`src/rtl/pulse_width_demodulator.sv`:
```
// ---------------------------------------------------------------------------
// PulseWidthDemodulator
//
// Measures a PWM waveform. For every complete period (rising edge to rising
// edge) it reports the high time and the period length in clock cycles. A
// level that stays constant for 2^BITS-1 cycles is reported as a timeout
// ("stuck") sample instead, and that report repeats while the level holds.
//
// Parameters:
//   BITS          width of the cycle counter and of the measurement outputs
//
// Ports:
//   clk           clock
//   reset         synchronous, active-high reset
//   pwm_in        PWM waveform under measurement
//   sample_valid  one-cycle strobe, the outputs below are valid while high
//   high_count    cycles the input was high within the measured period
//   period        cycles between consecutive rising edges
//   level_stuck   sample is a timeout report rather than a measured period
//   stuck_level   constant input level carried by a timeout report
//
// Configuration macro:
//   PWM_DEMOD_SYNC_EN  when defined, pwm_in passes through a 2-flop
//                      synchronizer first (for asynchronous inputs). This
//                      adds 2 cycles of latency and leaves the measured
//                      values unchanged. When undefined, pwm_in must be
//                      synchronous to clk.
// ---------------------------------------------------------------------------
module pulse_width_demodulator #(
  parameter int BITS = 11
) (
  input  logic            clk,
  input  logic            reset,
  input  logic            pwm_in,
  output logic            sample_valid,
  output logic [BITS-1:0] high_count,
  output logic [BITS-1:0] period,
  output logic            level_stuck,
  output logic            stuck_level
);

  localparam logic [BITS-1:0] CntMax = '1;
  localparam logic [BITS-1:0] CntOne = BITS'(1);

  typedef enum logic [1:0] {
    SYNC,
    HIGH,
    LOW,
    STUCK
  } state_t;

  state_t          state_q;
  logic [BITS-1:0] cnt_q;
  logic [BITS-1:0] cnt_d;
  logic [BITS-1:0] high_reg_q;
  logic            pwm_src;
  logic            pwm_s_q;
  logic            pwm_p_q;
  logic            rise;
  logic            fall;
  logic            timeout;

  // Measurement captured by the FSM, one stage ahead of the output registers
  logic            emit_q;
  logic [BITS-1:0] emit_high_q;
  logic [BITS-1:0] emit_period_q;
  logic            emit_stuck_q;
  logic            emit_level_q;

  // Output registers
  logic            valid_q;
  logic [BITS-1:0] high_count_q;
  logic [BITS-1:0] period_q;
  logic            level_stuck_q;
  logic            stuck_level_q;

`ifdef PWM_DEMOD_SYNC_EN
  // Two-flop synchronizer in front of the edge detector, for inputs that
  // are not generated in this clock domain.
  logic [1:0] sync_q;

  always_ff @(posedge clk) begin
    if (reset) begin
      sync_q <= 2'b00;
    end else begin
      sync_q <= {sync_q[0], pwm_in};
    end
  end

  assign pwm_src = sync_q[1];
`else
  assign pwm_src = pwm_in;
`endif

  // Registered input sample plus its one-cycle-old copy, used for edge
  // detection.
  always_ff @(posedge clk) begin
    if (reset) begin
      pwm_s_q <= 1'b0;
      pwm_p_q <= 1'b0;
    end else begin
      pwm_s_q <= pwm_src;
      pwm_p_q <= pwm_s_q;
    end
  end

  assign rise = pwm_s_q & ~pwm_p_q;
  assign fall = ~pwm_s_q & pwm_p_q;

  // A timeout only fires when no edge coincides with the saturated count,
  // so a period of exactly CntMax cycles still measures normally.
  assign timeout = (cnt_q == CntMax) && !rise && !fall;

  // Cycle counter. A rise starts a new period at 1 (the rise cycle itself
  // counts as the first cycle of the new period). A timeout also restarts
  // at 1 so that stuck reports repeat every CntMax cycles.
  always_comb begin
    cnt_d = cnt_q;
    if (rise || timeout) begin
      cnt_d = CntOne;
    end else if (cnt_q != CntMax) begin
      cnt_d = cnt_q + CntOne;
    end
  end

  always_ff @(posedge clk) begin
    if (reset) begin
      cnt_q <= '0;
    end else begin
      cnt_q <= cnt_d;
    end
  end

  // Measurement FSM. SYNC and STUCK wait for a rise without reporting,
  // since the period in progress was not observed from its start. HIGH
  // latches the high time at the fall; LOW reports at the next rise.
  always_ff @(posedge clk) begin
    if (reset) begin
      state_q       <= SYNC;
      high_reg_q    <= '0;
      emit_q        <= 1'b0;
      emit_high_q   <= '0;
      emit_period_q <= '0;
      emit_stuck_q  <= 1'b0;
      emit_level_q  <= 1'b0;
    end else begin
      emit_q <= 1'b0;
      if (timeout) begin
        state_q       <= STUCK;
        emit_q        <= 1'b1;
        emit_period_q <= CntMax;
        emit_high_q   <= pwm_s_q ? CntMax : '0;
        emit_stuck_q  <= 1'b1;
        emit_level_q  <= pwm_s_q;
      end else begin
        case (state_q)
          SYNC: begin
            if (rise) begin
              state_q <= HIGH;
            end
          end
          HIGH: begin
            if (fall) begin
              high_reg_q <= cnt_q;
              state_q    <= LOW;
            end
          end
          LOW: begin
            if (rise) begin
              emit_q        <= 1'b1;
              emit_period_q <= cnt_q;
              emit_high_q   <= high_reg_q;
              emit_stuck_q  <= 1'b0;
              emit_level_q  <= 1'b0;
              state_q       <= HIGH;
            end
          end
          STUCK: begin
            if (rise) begin
              state_q <= HIGH;
            end
          end
          default: begin
            state_q <= SYNC;
          end
        endcase
      end
    end
  end

  // Output stage: strobe for one cycle per sample, data holds its last
  // value between strobes.
  always_ff @(posedge clk) begin
    if (reset) begin
      valid_q       <= 1'b0;
      high_count_q  <= '0;
      period_q      <= '0;
      level_stuck_q <= 1'b0;
      stuck_level_q <= 1'b0;
    end else begin
      valid_q <= emit_q;
      if (emit_q) begin
        high_count_q  <= emit_high_q;
        period_q      <= emit_period_q;
        level_stuck_q <= emit_stuck_q;
        stuck_level_q <= emit_level_q;
      end
    end
  end

  assign sample_valid = valid_q;
  assign high_count   = high_count_q;
  assign period       = period_q;
  assign level_stuck  = level_stuck_q;
  assign stuck_level  = stuck_level_q;

endmodule

```
`config.mk`:
```
export PLATFORM = ihp-sg13g2
export DESIGN_NAME = pulse_width_demodulator
export DESIGN_NICKNAME = d
export VERILOG_FILES = /design/src/rtl/pulse_width_demodulator.sv
export SDC_FILE = /design/constraint.sdc
export NUM_CORES = 1
export LEC_CHECK = 0
export BUFFER_PORTS_ARGS = -buffer_cell sg13g2_buf_2
export CAP_MARGIN = 10
export CORE_AREA = 35 35 198 201
export DETAILED_ROUTE_END_ITERATION = 8
export DIE_AREA = 0 0 233 236
export GPL_ROUTABILITY_DRIVEN = 0
export SETUP_SLACK_MARGIN = 0.15
export SLEW_MARGIN = 25
export SYNTH_ARGS = -nofsm -noshare
export SYNTH_HDL_FRONTEND = slang
export SYNTH_SLANG_ARGS = --single-unit
```
`constraint.sdc`:
```
create_clock -name clk -period 3.3 [get_ports clk]
set_clock_uncertainty 0.15 [all_clocks]
set_input_delay 0 -clock clk [delete_from_list [all_inputs] [get_ports clk]]
set_output_delay 0 -clock clk [all_outputs]
set_load 0.03 [all_outputs]
```
`ihp-sg13g2_excerpts/config.mk`:
```
# Excerpt of ihp-sg13g2/config.mk
# A value set with ?= is a default, which the design's own settings replace.
export DONT_USE_CELLS += \
sg13g2_lgcp_1 \
sg13g2_sighold \
sg13g2_slgcp_1 \
sg13g2_dfrbp_2
export IO_PLACER_V ?= Metal2
export IO_PLACER_H ?= Metal3
export MIN_ROUTING_LAYER    ?= Metal2
export MAX_ROUTING_LAYER    ?= Metal5
```
`ihp-sg13g2_excerpts/tech.lef`:
```
# Excerpt of ihp-sg13g2/lef/sg13g2_tech.lef
LAYER Metal1
  TYPE ROUTING ;
  DIRECTION HORIZONTAL ;
  PITCH 0.42 ;
  WIDTH 0.16 ;
END Metal1
LAYER Metal2
  TYPE ROUTING ;
  DIRECTION VERTICAL ;
  PITCH 0.48 ;
  WIDTH 0.20 ;
END Metal2
LAYER Metal3
  TYPE ROUTING ;
  DIRECTION HORIZONTAL ;
  PITCH 0.42 ;
  WIDTH 0.20 ;
END Metal3
LAYER Metal4
  TYPE ROUTING ;
  DIRECTION VERTICAL ;
  PITCH 0.48 ;
  WIDTH 0.20 ;
END Metal4
LAYER Metal5
  TYPE ROUTING ;
  DIRECTION HORIZONTAL ;
  PITCH 0.42 ;
  WIDTH 0.20 ;
END Metal5
# Excerpt of ihp-sg13g2/lef/sg13g2_stdcell.lef
SITE CoreSite
  CLASS CORE ;
  SIZE 0.48 BY 3.78 ;
END CoreSite
```
`ihp-sg13g2_excerpts/setRC.tcl`:
```
# Excerpt of ihp-sg13g2/setRC.tcl
# kohm/um and pF/um, for estimates until the routed wires are extracted.
set_layer_rc -layer Metal2 -resistance 2.53519E-03 -capacitance 1.69121E-04
set_layer_rc -layer Metal3 -resistance 1.54329E-03 -capacitance 1.82832E-04
set_layer_rc -layer Metal4 -resistance 6.31424E-04 -capacitance 1.66454E-04
set_layer_rc -layer Metal5 -resistance 6.84051E-04 -capacitance 8.57431E-05
set_wire_rc -signal -resistance 2.07259E-03 -capacitance 1.73072E-04
set_wire_rc -clock -resistance 2.48603E-03 -capacitance 1.44812E-04
```
`ihp-sg13g2_excerpts/cells.lib`:
```
/* Parts of the Liberty data used for synthesis and timing (excerpt, values as in the source). It
   holds, for a selection of cell families, the type with the most total area after synthesis of run
   1. It also covers part of the worst setup path after layout of run 1. Delay tables are given for
   some arcs of that path. Of an arc's conditions, only those that set its delay on the path are
   kept. Further tables are examples, with their first few index points only. Other cells,
   attributes and tables are omitted. */
/* ihp-sg13g2/lib/sg13g2_stdcell_typ_1p20V_25C.lib */
library (sg13g2_stdcell_typ_1p20V_25C) {
  delay_model : table_lookup;
  capacitive_load_unit (1,pf);
  leakage_power_unit : "1pW";
  time_unit : "1ns";
  voltage_unit : "1V";
  nom_temperature : 25;
  nom_voltage : 1.2;
  operating_conditions (sg13g2_stdcell_typ_1p20V_25C) {
    process : 1;
    temperature : 25;
    voltage : 1.2;
  }
  lu_table_template (TIMING_DELAY_7x7ds1) {
    variable_1 : input_net_transition;
    variable_2 : total_output_net_capacitance;
  }
  power_lut_template (passive_POWER_7x1ds1) {
    variable_1 : input_transition_time;
  }
  cell (sg13g2_a21oi_1) {
    area : 9.072;
    cell_leakage_power : 114.477;
    pin (Y) {
      direction : "output";
      function : "!((A1*A2)+B1)";
    }
    pin (A1) {
      direction : "input";
      capacitance : 0.00301392;
      rise_capacitance : 0.00298592;
      fall_capacitance : 0.00304192;
    }
    pin (A2) {
      direction : "input";
      capacitance : 0.00304949;
      rise_capacitance : 0.00309582;
      fall_capacitance : 0.00300316;
    }
    pin (B1) {
      direction : "input";
      capacitance : 0.00287829;
      rise_capacitance : 0.0029488;
      fall_capacitance : 0.00280779;
    }
  }
  cell (sg13g2_a21oi_2) {
    area : 14.5152;
    pin (Y) {
      direction : "output";
      function : "!((A1*A2)+B1)";
      timing () {
        related_pin : "B1";
        timing_sense : negative_unate;
        timing_type : combinational;
        when : "(A1 * !A2)";
        cell_fall (TIMING_DELAY_7x7ds1) {
          index_1 ("0.0186, 0.0966, 0.174, 0.3294, 0.6408, 1.263, 2.5074");
          index_2 ("0.001, 0.0468, 0.078, 0.1296, 0.216, 0.36, 0.6");
          values ( \
            "0.0200406, 0.0739098, 0.108519, 0.165749, 0.261548, 0.421173, 0.687107", \
            "0.0394624, 0.119988, 0.157618, 0.216028, 0.3119, 0.471491, 0.737727", \
            "0.0497939, 0.154382, 0.198627, 0.262377, 0.360806, 0.520725, 0.786384", \
            "0.0622819, 0.205823, 0.262563, 0.340039, 0.450943, 0.616969, 0.883554", \
            "0.0789811, 0.281389, 0.358929, 0.461097, 0.599113, 0.792207, 1.0768", \
            "0.099006, 0.385669, 0.496649, 0.637281, 0.824483, 1.07112, 1.41148", \
            "0.121856, 0.518817, 0.680443, 0.886036, 1.14591, 1.48727, 1.9311" \
          );
        }
      }
    }
    pin (A1) {
      direction : "input";
      capacitance : 0.00581304;
      rise_capacitance : 0.00575811;
      fall_capacitance : 0.00586796;
    }
    pin (A2) {
      direction : "input";
      capacitance : 0.00608028;
      rise_capacitance : 0.00617136;
      fall_capacitance : 0.0059892;
    }
    pin (B1) {
      direction : "input";
      capacitance : 0.00564011;
      rise_capacitance : 0.00578165;
      fall_capacitance : 0.00549856;
    }
  }
  cell (sg13g2_dfrbpq_1) {
    area : 48.9888;
    cell_leakage_power : 510.516;
    pin (Q) {
      direction : "output";
      function : "IQ";
    }
    pin (CLK) {
      direction : "input";
      capacitance : 0.00276968;
      rise_capacitance : 0.00296935;
      fall_capacitance : 0.00253673;
      internal_power () {
        rise_power (passive_POWER_7x1ds1) {
          index_1 ("0.0186, 0.0966");
          values ( \
            "0.0110468, 0.0106605" \
          );
        }
      }
    }
    pin (D) {
      direction : "input";
      capacitance : 0.00141962;
      rise_capacitance : 0.00140953;
      fall_capacitance : 0.00142972;
    }
    pin (RESET_B) {
      direction : "input";
      capacitance : 0.00508666;
      rise_capacitance : 0.00509659;
      fall_capacitance : 0.00507838;
    }
    ff (IQ,IQN) {
      clear : "RESET_B'";
      clocked_on : "CLK";
      next_state : "D";
    }
  }
  cell (sg13g2_nand2_1) {
    area : 7.2576;
    cell_leakage_power : 81.2456;
    pin (Y) {
      direction : "output";
      function : "!(A*B)";
    }
    pin (A) {
      direction : "input";
      capacitance : 0.00288593;
      rise_capacitance : 0.00292764;
      fall_capacitance : 0.00284422;
    }
    pin (B) {
      direction : "input";
      capacitance : 0.00297812;
      rise_capacitance : 0.00309603;
      fall_capacitance : 0.0028602;
    }
  }
  cell (sg13g2_nand4_1) {
    area : 10.8864;
    pin (Y) {
      direction : "output";
      function : "!(A*B*C*D)";
      timing () {
        related_pin : "D";
        timing_sense : negative_unate;
        timing_type : combinational;
        cell_fall (TIMING_DELAY_7x7ds1) {
          index_1 ("0.0186, 0.0966, 0.174, 0.3294, 0.6408, 1.263, 2.5074");
          index_2 ("0.001, 0.0234, 0.039, 0.0648, 0.108, 0.18, 0.3");
          values ( \
            "0.0829563, 0.26089, 0.383439, 0.585524, 0.924268, 1.4886, 2.429", \
            "0.108794, 0.289985, 0.412895, 0.615797, 0.954387, 1.51909, 2.45905", \
            "0.1265, 0.313436, 0.436884, 0.639755, 0.978807, 1.54337, 2.48389", \
            "0.15249, 0.354015, 0.480567, 0.684932, 1.02435, 1.58912, 2.53059", \
            "0.187634, 0.422377, 0.557601, 0.77073, 1.11463, 1.68012, 2.62139", \
            "0.228723, 0.531543, 0.685669, 0.918641, 1.28188, 1.86062, 2.80524", \
            "0.284925, 0.693449, 0.885356, 1.15815, 1.56272, 2.18255, 3.1595" \
          );
        }
      }
    }
    pin (A) {
      direction : "input";
      capacitance : 0.00287103;
      rise_capacitance : 0.00290247;
      fall_capacitance : 0.00283958;
    }
    pin (B) {
      direction : "input";
      capacitance : 0.00301034;
      rise_capacitance : 0.00310698;
      fall_capacitance : 0.00291369;
    }
    pin (C) {
      direction : "input";
      capacitance : 0.00302907;
      rise_capacitance : 0.00313842;
      fall_capacitance : 0.00291972;
    }
    pin (D) {
      direction : "input";
      capacitance : 0.00299934;
      rise_capacitance : 0.00312127;
      fall_capacitance : 0.00287742;
    }
  }
  cell (sg13g2_nor2b_1) {
    area : 9.072;
    cell_leakage_power : 130.258;
    pin (Y) {
      direction : "output";
      function : "!(A+!B_N)";
    }
    pin (A) {
      direction : "input";
      capacitance : 0.00292348;
      rise_capacitance : 0.00299738;
      fall_capacitance : 0.00284958;
    }
    pin (B_N) {
      direction : "input";
      capacitance : 0.00226593;
      rise_capacitance : 0.00229613;
      fall_capacitance : 0.00223574;
    }
  }
}
```
; ---- Yosys cells after proc, flatten, opt, wreduce, memory -nomap -nowiden
; Cells that the tools add are included.
[op_classes]
n_addsub = 1
n_mux = 20
n_reduce_logical = 14
bitwise_logic = 5
eq_ne = 7
[ops]
columns = operator, count
row1 = two-way mux 11 bit, 7
row2 = adder 11 x 1 -> 11 bit (second input constant), 1
row3 = equality test 11 bit (second input constant), 1
row4 = inequality test 11 bit (second input constant), 1
row5 = two-way mux 1 bit, 9
row6 = two-way mux 2 bit, 3
row7 = nonzero test 2 bit, 3
row8 = equality test 2 bit (second input constant), 2
row9 = one-hot mux 2 bit (2 select lines), 1
row10 = AND reduction 2 bit, 2
row11 = inequality test 3 x 1 -> 1 bit (second input constant), 1
row12 = inequality test 3 bit (second input constant), 1
row13 = NOT 1 bit, 3
row14 = AND reduction 3 bit, 1
row15 = OR reduction 3 bit, 1
row16 = AND 1 bit, 2
row17 = equality test 2 x 1 -> 1 bit (second input constant), 1
row18 = logical AND 1 bit, 2
row19 = logical NOT 1 bit, 2
row20 = logical NOT 2 bit, 1
row21 = OR reduction 2 bit, 1
row22 = logical OR 1 bit, 1
[totals]
elab_cells = 63
inputBits = 3
ff_bits = 76
output_inout_bits = 25

; ---- Depth between registers and ports, before layout
; Gate-level depths: netlist of run 1.
[depth]
depth_word = 7
mapped_depth = 7
depth_no_buf = 4

; ---- Worst setup path before layout of run 1
; No wires, ideal clock.
[synth_path]
kind = register to register
start = register cnt_q[1]
end = register emit_high_q[10]
path_buffers = 1
required_ns = 3.027
period_less_slack_ns = 1.254
arrival_time_ns = 0.981
slack_ns = 2.046
setup_time_ns = 0.123
path_stages_with_launch = 6
cell_sequence = dfrbpq_1 and4_1 nand4_1 o21ai_1 buf_4 a21oi_2
[synth_via]
elab_chain_len = 5
elab_cells_between_ends = 7
classes_between = eq/ne: 1 / mux: 1 / reduce/logical: 5
[synth_lines]
columns = element, line
row1 = "start, declared", 53  ; logic [BITS-1:0] cnt_q;
row2 = "start signal, assigned", 130  ; cnt_q <= cnt_d;
row3 = equality test 11 bit (*), 112  ; assign timeout = (cnt_q == CntMax) && !rise && !fall;
row4 = logical AND 1 bit (*) (2 in a row), 112
row5 = nonzero test 2 bit (no line), --
row6 = AND reduction 2 bit (no line), --
row7 = "end signal, assigned", 152  ; emit_high_q <= pwm_s_q ? CntMax : '0;
row8 = "end signal, assigned", 172  ; emit_high_q <= high_reg_q;
row9 = "end, declared", 65  ; logic [BITS-1:0] emit_high_q;
; Mark *: on every way between the ends. The rest lies on a longest branch, timed or not.
; A chain may end at the register's enable or synchronous reset.

; ---- Final worst setup path of run 1
[layout_path]
start = register cnt_q[0]
end = register emit_high_q[6]
; Same word-level chain as after synthesis.

; ---- Use of the excerpt's cells after synthesis of run 1
[synth_cells_by_type]
columns = cell, count, total_area_um2
row1 = dfrbpq_1, 76, 3723.1
row2 = a21oi_1, 49, 444.5
row3 = nand2_1, 51, 370.1
row4 = nor2b_1, 25, 226.8
row5 = a21oi_2, 10, 145.2
row6 = nand4_1, 3, 32.7
row7 = types not in the excerpt (25), 165, 1614.4
row8 = all cells, 379, 6556.9

; ---- Worst setup path after layout of run 1, arc by arc
; Loads are pin plus wire capacitance. Wire resistance can move a delay away from a plain table lookup.
[layout_launch]
kind = register to register
launch_clk_at_ns = 0.2872
[layout_arcs]
columns = cell, arc, edge_in_out, wire_delay_in_ns, input_transition_ns, fanout, output_load_pF, arc_delay_ns, out_arrival_ns
row1 = dfrbpq_1, CLK to Q, rise to rise, 0.0000, 0.0283, 8, 0.0379, 0.2664, 0.5536
row2 = and4_1, A to X, rise to rise, 0.0005, 0.1589, 3, 0.0156, 0.2185, 0.7727
row3 = nand4_1, D to Y, rise to fall, 0.0003, 0.0876, 7, 0.0339, 0.3688, 1.1418
row4 = o21ai_1, A1 to Y, fall to rise, 0.0004, 0.3903, 4, 0.0213, 0.3321, 1.4742
row5 = buf_1, A to X, rise to rise, 0.0004, 0.2756, 8, 0.0539, 0.2762, 1.7508
row6 = a21oi_2, B1 to Y, rise to fall, 0.0007, 0.2243, 1, 0.0046, 0.0630, 1.8145
[layout_capture]
arrival_time_ns = 1.8145
required_ns = 3.3159
slack_ns = 1.5014

==> reports/qor.yml, run 1 <==
grt_pass1_wl_um: 18200
antenna_cells: 0
worst_slew_pin_slew_ns: 0.390
yosys-top-cells-area: "dfrbpq_1 (57%), a21oi_1 (6.8%), nand2_1 (5.6%), nand2b_1 (3.6%), nand3_1 (3.6%)"
combPwrFrac_pct: 1.8
wl_per_cell_um: 21.9
ys_seq_area_share_pct: 56.8
drive_gt1_share_pct: 11.4
rsz0062_at_grt: "false"
die_h_um: 236
grt-ovfl-total: 0
worstPathCellList: "and4_1 -> nand4_1 -> o21ai_1 -> buf_1 -> a21oi_2"
status: "finished with violations"
worst_skew_pair.late_latency_ns: 0.30
fin_nets: 512
ir_worst_vdd_mv: 3.63
grt_pass1_vias: 2973
postRouteAntennaNets: 0
yosysWarnings: 1
endpoint_kind: "flop"
pin_count: 28
use_metal4_pct: 0.0628
wl_um: 11200
synth_area_um2: 6560
p_clk_share_pct: 44.0
swShare_pct: 14.2
violations: "max-fanout violations"
core_area_um2: 26400
grt_max_degree: 17
drtPass1Iterations: 4
final_util_pct: 30.9
area_growth_pct: 24.7
leakagePower_nw: 1180
drc_errors: 0
min_period_ns: 1.80
setup_viol: 0
ctsHoldBuffers: 2
rows: 43
maxSlewViolCount: 0
totalPowerFinal_w: 0.00232
power.switching_w: 0.000330
rr_startpoint: "cnt_q[0]"
finalCritPeriodShare_pct: 54.5
cts_root_buffer: "buf_8"
synth_top_area_cell: "dfrbpq_1"
cts.sinks: 76
synth.top_cell.area_share_pct: 56.8
dp.cells: 488
cp.arrival_ns: 1.81
max_cap_violations: 0
vias_per_cell: 5.53
startpoint: "cnt_q[0]"
p_int_w: 0.00199
use_metal2_pct: 7.23
hp-class: "in -> reg"
dieArea_um2: 55000
grt_usage_pct: 2.80
fin_setup_tns_ns: 0
synth.most_common_cell: "dfrbpq_1"
io_buffer_count: 27
clockBufferDepth: 2
synth_common_cells: "dfrbpq_1 (76), nand2_1 (51), a21oi_1 (49)"
relSlewSlack_pct: 84.4
grtUsagemetal3_pct: 4.24
antenna_found_initial: 0
initial_core_util_pct: 24.8
seq_power_share_pct: 54.1
grt.busiest_layer: "Metal2"
critPathKind: "reg -> reg"
numCtsBuffers: 17
hold_viol: 0
cts_setup_buffers: 0
die_x_um: 233
tap_cells: 0
hpwl_um: 8920
syn_avg_cell_area_um2: 17.3
crit_path_top_delay_cell: "nand4_1"
clkTransAtPathRegs_ns: 0.03
p_per_area_nw_per_um2: 284
ys_ff_latch: 76
post_cts_resized: 0
synth_cells: 379
instances_no_fill: 511
first_iter_violations: 89
place_ws_ns: 1.49
critPathRequiredTime_ns: 3.32
final.setup.worst_slack_ns: 1.50
num_vias: 2826
fmax_mhz: 556
synth_top_flop_cell: "dfrbpq_1"
ys_types: 31
slowest_delay_ns: 0.37
crit_path_start_kind: "flop"
min_from: "pwm_in"
cp_max_fo: 8
tritoncts: "built"
drv_fanout: 1
h-tree-depth: 4
flip-flops by register name (all words and copies together) (netlist names):
signal / cells
high_count: 11
emit_level_q: 1
emit_stuck_q: 1
period: 11
high_reg_q: 11
cnt_q: 11
emit_period_q: 11
sample_valid: 1
pwm_s_q: 1
level_stuck: 1
state_q: 2
pwm_p_q: 1
emit_q: 1
emit_high_q: 11
stuck_level: 1
area by class of cell:
class                           instances  area (µm²)
Sequential cell                        76        3720
Inverter                                5        27.2
Clock inverter                          4        21.8
Fill cell                            1739       18300
Multi-Input combinational cell        271        2590
Timing Repair Buffer                   62         517
Tie cell                               76         552
Clock buffer                           17         749
power by group through the flow:
stage	Clock [W]	Sequential [W]	Combinational, W
3_5_place_dp	0	0.00127	0.0000393
6_report	0.00102	0.00126	0.0000430
5_1_grt	0.00108	0.00126	0.0000492
2_1_floorplan	0	0.00127	0.0000321
3_3_place_gp	0	0.00127	0.0000388
4_1_cts	0.00104	0.00126	0.0000413
layer usage:
metal	wire length, µm	up-vias	part of all wire (%)
Metal1	-	1554	-
Metal2	6160	1216	55
Metal3	4660	56	42
Metal4	370	0	3.3
Metal5	0	-	0
cells by family (layout without fill, tap and decap cells):
| logic type | Yosys count | after routing | synth area share (%) |
|---|---|---|---|
| xor+xnor | 4 | 4 | 0.885 |
| simple gates | 177 | 177 | 24.6 |
| compound gates | 88 | 88 | 13.5 |
| mux | 2 | 2 | 0.553 |
| buf+inv | 31 | 88 | 3.63 |
| flops | 76 | 76 | 56.8 |
| other cells | 1 | 76 | 0.111 |
layout by cell type, fill, tap and decap left out, types with 2 or more instances in the layout:
cell,instances
o21ai_1,16
nand3b_1,13
buf_1,33
nor2b_1,25
inv_1,9
dlygate4sd3_1,2
buf_16,16
a21oi_1,49
dfrbpq_1,76
and3_1,4
and3_2,2
a22oi_1,10
a21oi_2,10
nor2_1,6
and4_1,3
nand2_1,51
buf_2,27
nor4_1,2
nand2b_1,26
a21o_1,2
nand4_1,3
and2_1,5
xnor2_1,3
tiehi,76
nand3_1,26
mux2_1,2
nor3_1,8
critical path, delay by kind of cell (launching register included):
| kind | cells | cell delay [ns] |
|---|---|---|
| AOI/OAI and AO/OA | 2 | 0.39 |
| buffers and inverters | 1 | 0.28 |
| DFF | 1 | 0.27 |
| and+or+nand+nor | 2 | 0.59 |
final timing paths:
path | end | slack [ns] | cells past startpoint
max | emit_high_q[6] | 1.50 | 5
min | pwm_s_q | 0.09 | 3
max reg2reg | emit_high_q[6] | 1.50 | 5
min reg2reg | emit_stuck_q | 0.14 | 2
stage by stage:
stage | hold WS, ns | cell area, µm²
detailed placement | 0.00579 | 7380
global route | 0.0879 | 8180
CTS | 0.0718 | 8180
floorplan | -0.0599 | 7100
finish | 0.0949 | 8180
global placement | 0.00531 | 7380
No activity file was read; power rests on OpenSTA's default activity.
==> run 2, diff against run 1 <==
clock period = 1.6 ns   (was 3.3 ns; I/O delays follow)
==> run 2 against run 1 <==
  * Largest power group unchanged
  * Die area unchanged
  * Worst hold slack improved by 0.0076 ns
  * Critical endpoint is now emit_period_q[9]
  * Fmax grew 32%
  * Sequential power increased by 110%
  * Critical path depth increased by 1
  * Sequential share of layout area is 0.63 points lower
  * Non-clock buffer count grew 12
  * Clock-buffer cell count stayed put
  * The flow still finishes with violations (max-fanout violations)
==> reports/qor.yml, run 2 (synthesized netlist as in run 1, its figures left out) <==
drv_fanout: 1  # unchanged
relSlewSlack_pct: 87.5  # +3.1 points
drtPass1Iterations: 4  # unchanged
crit_path_top_delay_cell: "dfrbpq_1"
finalCritPeriodShare_pct: 85.4  # +31 points
grt_usage_pct: 2.88  # +0.076 points
totalPowerFinal_w: 0.00479  # +110%
multiInputGateArea_um2: 2600  # +0.42%
antenna_found_initial: 0  # unchanged
worstPathCellList: "nand3_1 -> nor4_2 -> buf_2 -> nand3_1 -> buf_2 -> nand3_1"
io_buffer_count: 27  # unchanged
cts_root_buffer: "buf_8"
area_growth_pct: 26.5
setup_viol: 0  # unchanged
grt_max_degree: 17  # unchanged
critPathRequiredTime_ns: 1.62  # -1.70 ns
grt_pass1_vias: 2976  # +0.10%
status: "finished with violations"
pin_count: 28  # unchanged
antenna_cells: 0  # unchanged
dp.cells: 496  # +1.6%
swShare_pct: 14.2  # about the same
endpoint_kind: "flop"
reg2reg_slack_ns: 0.23  # -1.27 ns
hp-class: "in -> reg"
drive_gt1_share_pct: 13.8  # +2.4 points
cp_top_family: "simple AND/OR/NAND/NOR gates"
clockBufferDepth: 2  # unchanged
min_period_ns: 1.37  # -0.431 ns
cp_max_fo: 8  # unchanged
drc_errors: 0  # unchanged
h-tree-depth: 4  # unchanged
vias_per_cell: 5.56  # +0.54%
fin_nets: 524  # +2.3%
seqCellArea_um2: 3720  # about the same
first_iter_violations: 108  # +21%
power.switching_w: 0.000680  # +110%
fin_setup_tns_ns: 0  # unchanged
hpwl_um: 9080  # +1.7%
clkTransAtPathRegs_ns: 0.03  # about the same
p_per_area_nw_per_um2: 578  # +100%
violations: "max-fanout violations"
seq_power_share_pct: 54.1  # about the same
mostFrequentLayoutCells: "tiehi (76), dfrbpq_1 (75), nand2_1 (50)"
combPwrFrac_pct: 2.0  # +0.2 points
rows: 43  # unchanged
critPathBufInv: 2  # +1
p_clk_share_pct: 43.9  # about the same
numCtsBuffers: 17  # unchanged
worst_skew_pair.late_latency_ns: 0.29  # about the same
hold_depth: 3  # unchanged
die_x_um: 233  # unchanged
p_int_w: 0.00411  # +110%
dieArea_um2: 55000  # unchanged
path_depth: 6  # +1
fmax_mhz: 731  # +32%
critPathKind: "reg -> reg"
die_h_um: 236  # unchanged
crit_path_frequent_cell: "nand3_1"
wl_per_cell_um: 22.1  # +1.1%
hold_viol: 0  # unchanged
ir_worst_vdd_mv: 10.9  # +200%
instances_no_fill: 523  # +2.3%
wl_metal3_um: 4610  # -1.1%
core_area_um2: 26400  # unchanged
placed_area_um2: 7440  # +0.84%
postRouteAntennaNets: 0  # unchanged
slowest_delay_ns: 0.24  # -0.13 ns
grt_pass1_wl_um: 18600  # +2.2%
cts.sinks: 76  # unchanged
crit_path_start_kind: "flop"
fin_area_um2: 8300  # +1.4%
worstRegToRegCells: 6  # +1
maxSlewViolCount: 0  # unchanged
num_vias: 2908  # +2.9%
worst_slew_pin_slew_ns: 0.313  # -0.0771 ns
layout_commonest_cell: "tiehi"
leakagePower_nw: 1180  # -0.48%
tritoncts: "built"
wl_metal2_um: 6490  # +5.3%
fillers: 1736  # -0.17%
max_cap_violations: 0  # unchanged
wl_metal4_um: 478  # +29%
wl_um: 11600  # +3.5%
final.setup.worst_slack_ns: 0.233  # -1.27 ns
cp.arrival_ns: 1.39  # -0.42 ns
initial_core_util_pct: 24.8  # unchanged
tap_cells: 0  # unchanged
rsz0062_at_grt: "false"
place_ws_ns: 0.0700  # -1.42 ns
grt-ovfl-total: 0  # unchanged
-- run 2: cell count changes in the layout (fill, tap and decap cells not counted) --
cell / delta
buf_1: +2
buf_2: +10
dfrbpq_1: -1
dfrbpq_2: +1
nand2_1: -1
nand2_2: +1
nor2b_1: -2
nor2b_2: +2
-- run 2: power groups by stage --
stage / clock network, W / registers [W] / logic [W]
3_5_place_dp: 0 / 0.00262 / 0.0000848
2_1_floorplan: 0 / 0.00261 / 0.0000662
6_report: 0.00211 / 0.00260 / 0.0000943
4_1_cts: 0.00215 / 0.00259 / 0.0000885
3_3_place_gp: 0 / 0.00262 / 0.0000829
5_1_grt: 0.00222 / 0.00259 / 0.000107
-- run 2: final timing paths --
check / start / to
min reg2reg: high_reg_q[2] / high_reg_q[2]
max: cnt_q[6] / emit_period_q[9]
min: pwm_in / pwm_s_q
max reg2reg: cnt_q[6] / emit_period_q[9]
-- run 2: worst min-delay path, stage by stage --
cell           delay (ns)
dlygate4sd3_1        0.36
buf_2                0.08
nor2b_1              0.07
-- run 2: metal layers --
layer   global-route usage, %  part of all wire [%]  up-vias
Metal1                      -                     -     1572
Metal2                   7.84                    56     1265
Metal3                   4.08                    40       71
Metal4                      0                   4.1        0
Metal5                      0                     0        -
-- run 2: metrics by stage --
step	utilization, %	hold WS (ns)
3_5_place_dp	28.1	0.0153
3_3_place_gp	28.1	0.00993
4_1_cts	31.3	0.0823
5_1_grt	31.4	0.0874
2_1_floorplan	-	-0.0599
6_report	31.4	0.102
-- run 2: final cells by class --
class | instances | share of cell area, %
flip-flops and latches | 76 | 44.9
multi-input cells | 271 | 31.3
clock buffers | 17 | 9.03
repair buffers | 74 | 7.50
tie cells | 76 | 6.65
inverters | 5 | 0.328
clock inverters | 4 | 0.262
-- run 2: repair_timing --
action                                  CTS  global route
hold endpoints to repair                  9             0
setup buffers                             3             1
pin swaps                                 1             2
hold buffers                              2             0
resized for setup                         0             9
endpoints found under the setup margin   17            31
==> run 3, diff against run 2 <==
PLACE_DENSITY_LB_ADDON = 0.3   (was not set)
==> run 3 against run 2 <==
  * Sequential share of layout area down 0.33 points
  * Utilization is 0.23 points higher
  * Flip-flop and latch count unchanged
  * Clock-buffer cell count did not move
  * Clock power about the same
  * Cell area rose by 0.74%
  * Routed wire length grew 2.4%
  * Critical path depth is 1 lower
  * Via count down 0.31%
  * The run still ends with max-fanout violations unresolved
  * Non-clock buffer count increased by 5
  * Combinational power is essentially flat
  * Power rose by 0.56%
==> reports/qor.yml, run 3 (synthesized netlist as in run 1, its figures left out) <==
grt_pass1_vias: 2964  # -0.40%
use_metal2_pct: 7.71  # -0.13 points
worst_slew_pin_slew_ns: 0.287  # -0.0263 ns
relSlewSlack_pct: 88.6  # +1.0 points
vias_per_cell: 5.49  # -1.3%
critPathKind: "reg -> reg"
crit_path_start_kind: "flop"
setup_viol: 0  # unchanged
endpoint_kind: "flop"
hold_viol: 0  # unchanged
drive_gt1_share_pct: 13.3  # -0.51 points
violations: "max-fanout violations"
antenna_cells: 0  # unchanged
postRouteAntennaNets: 0  # unchanged
dp.cells: 499  # +0.60%
startpoint: "pwm_p_q"
p_clk_share_pct: 44.2  # +0.3 points
instances_no_fill: 528  # +0.96%
wl_um: 11900  # +2.4%
hpwl_um: 9250  # +1.9%
grt-ovfl-total: 0  # unchanged
cts.sinks: 76  # unchanged
mostFrequentLayoutCells: "tiehi (76), dfrbpq_1 (75), nand2_1 (51)"
rows: 43  # unchanged
worst_skew_pair.late_latency_ns: 0.30  # about the same
status: "finished with violations"
io_buffer_count: 27  # unchanged
power.switching_w: 0.000704  # +3.6%
drv_fanout: 1  # unchanged
cp.arrival_ns: 1.40  # about the same
ir_worst_vdd_mv: 5.35  # -51%
p_per_area_nw_per_um2: 577  # -0.18%
grt.busiest_layer: "Metal2"
numCtsBuffers: 17  # unchanged
grtUsagemetal3_pct: 4.70  # +0.62 points
fmax_mhz: 722  # -1.3%
wl_per_cell_um: 22.5  # +1.4%
die_x_um: 233  # unchanged
pin_count: 28  # unchanged
rsz0062_at_grt: "true"
combPwrFrac_pct: 2.0  # about the same
grt_max_degree: 17  # unchanged
grt_usage_pct: 3.02  # +0.15 points
cts_root_buffer: "buf_8"
wl_metal2_um: 6620  # +2.0%
drtPass1Iterations: 4  # unchanged
drc_errors: 0  # unchanged
hold_depth: 3  # unchanged
use_metal4_pct: 0  # unchanged
num_vias: 2899  # -0.31%
rr_startpoint: "pwm_p_q"
tap_cells: 0  # unchanged
first_iter_violations: 79  # -27%
reg2reg_slack_ns: 0.22  # -0.02 ns
maxSlewViolCount: 0  # unchanged
antenna_found_initial: 0  # unchanged
worstRegToRegCells: 5  # -1
seq_power_share_pct: 53.8  # -0.3 points
clkTransAtPathRegs_ns: 0.03  # about the same
h-tree-depth: 4  # unchanged
finalCritPeriodShare_pct: 86.6  # +1.1 points
grt_pass1_wl_um: 19000  # +2.0%
wl_metal3_um: 5100  # +11%
layout_commonest_cell: "tiehi"
p_int_w: 0.00412  # about the same
core_area_um2: 26400  # unchanged
fin_nets: 529  # +0.95%
hp-class: "in -> reg"
min_from: "pwm_in"
wl_metal4_um: 135  # -72%
max_cap_violations: 0  # unchanged
area_growth_pct: 27.5
die_h_um: 236  # unchanged
fin_setup_tns_ns: 0  # unchanged
fillers: 1758  # +1.3%
initial_core_util_pct: 24.8  # unchanged
clockBufferDepth: 2  # unchanged
critPathRequiredTime_ns: 1.61  # about the same
min_period_ns: 1.38  # +0.0178 ns
dieArea_um2: 55000  # unchanged
cp_max_fo: 6  # -2
swShare_pct: 14.6  # +0.43 points
leakagePower_nw: 1160  # -0.97%
tritoncts: "built"
run 3: cell types whose count changed in the layout (fill, tap and decap cells not counted), sizes merged:
cell	before	now
buf	89	94
run 3: worst paths after layout:
path / to
min: pwm_s_q
max reg2reg: high_reg_q[10]
min reg2reg: emit_stuck_q
max: high_reg_q[10]
run 3: final cells by class:
type	count	area (µm²)	share of cell area, %
inverter	5	27.2	0.326
tie	76	552	6.60
multi-input combinational	271	2590	31.0
clock inverter	4	21.8	0.260
clock buffer	17	749	8.96
sequential	76	3720	44.6
timing repair buffer	79	695	8.31
run 3: power groups by stage:
| stage | Clock (W) | Combinational [W] | Sequential (W) |
|---|---|---|---|
| floorplan | 0 | 0.0000662 | 0.00261 |
| global placement | 0 | 0.0000870 | 0.00262 |
| detailed placement | 0 | 0.0000868 | 0.00262 |
| CTS | 0.00217 | 0.0000903 | 0.00259 |
| global route | 0.00225 | 0.000108 | 0.00260 |
| finish | 0.00213 | 0.0000944 | 0.00260 |
run 3: stage by stage:
step | utilization, % | worst slack [ns] | area [µm²] | total power, W | hold WS, ns
floorplan | - | 0.346 | 7100 | 0.00268 | -0.0599
global placement | 28.4 | 0.140 | 7500 | 0.00270 | 0.0343
detailed placement | 28.4 | 0.122 | 7500 | 0.00270 | 0.0212
CTS | 31.5 | 0.176 | 8320 | 0.00486 | 0.0819
global route | 31.6 | 0.102 | 8360 | 0.00495 | 0.0784
finish | 31.6 | 0.215 | 8360 | 0.00482 | 0.0925
run 3: metal layers:
layer / part of all wire [%] / vias up
Metal5: 0 / -
Metal4: 1.1 / 0
Metal3: 43 / 34
Metal2: 56 / 1277
Metal1: - / 1588
run 3: worst max-delay path, cell delays in order (launching register included):
cell	delay [ns]
dfrbpq_1	0.25
nor2b_1	0.26
and3_1	0.26
buf_1	0.17
nand2_1	0.08
a21oi_1	0.08
run 3: timing repair:
| action | CTS | global route |
|---|---|---|
| hold buffers | 2 | 0 |
| pin swaps | 1 | 3 |
| setup buffers | 2 | 4 |
| hold endpoints to repair | 15 | 0 |
| setup endpoints to repair | 11 | 29 |
| gates resized for setup | 0 | 3 |
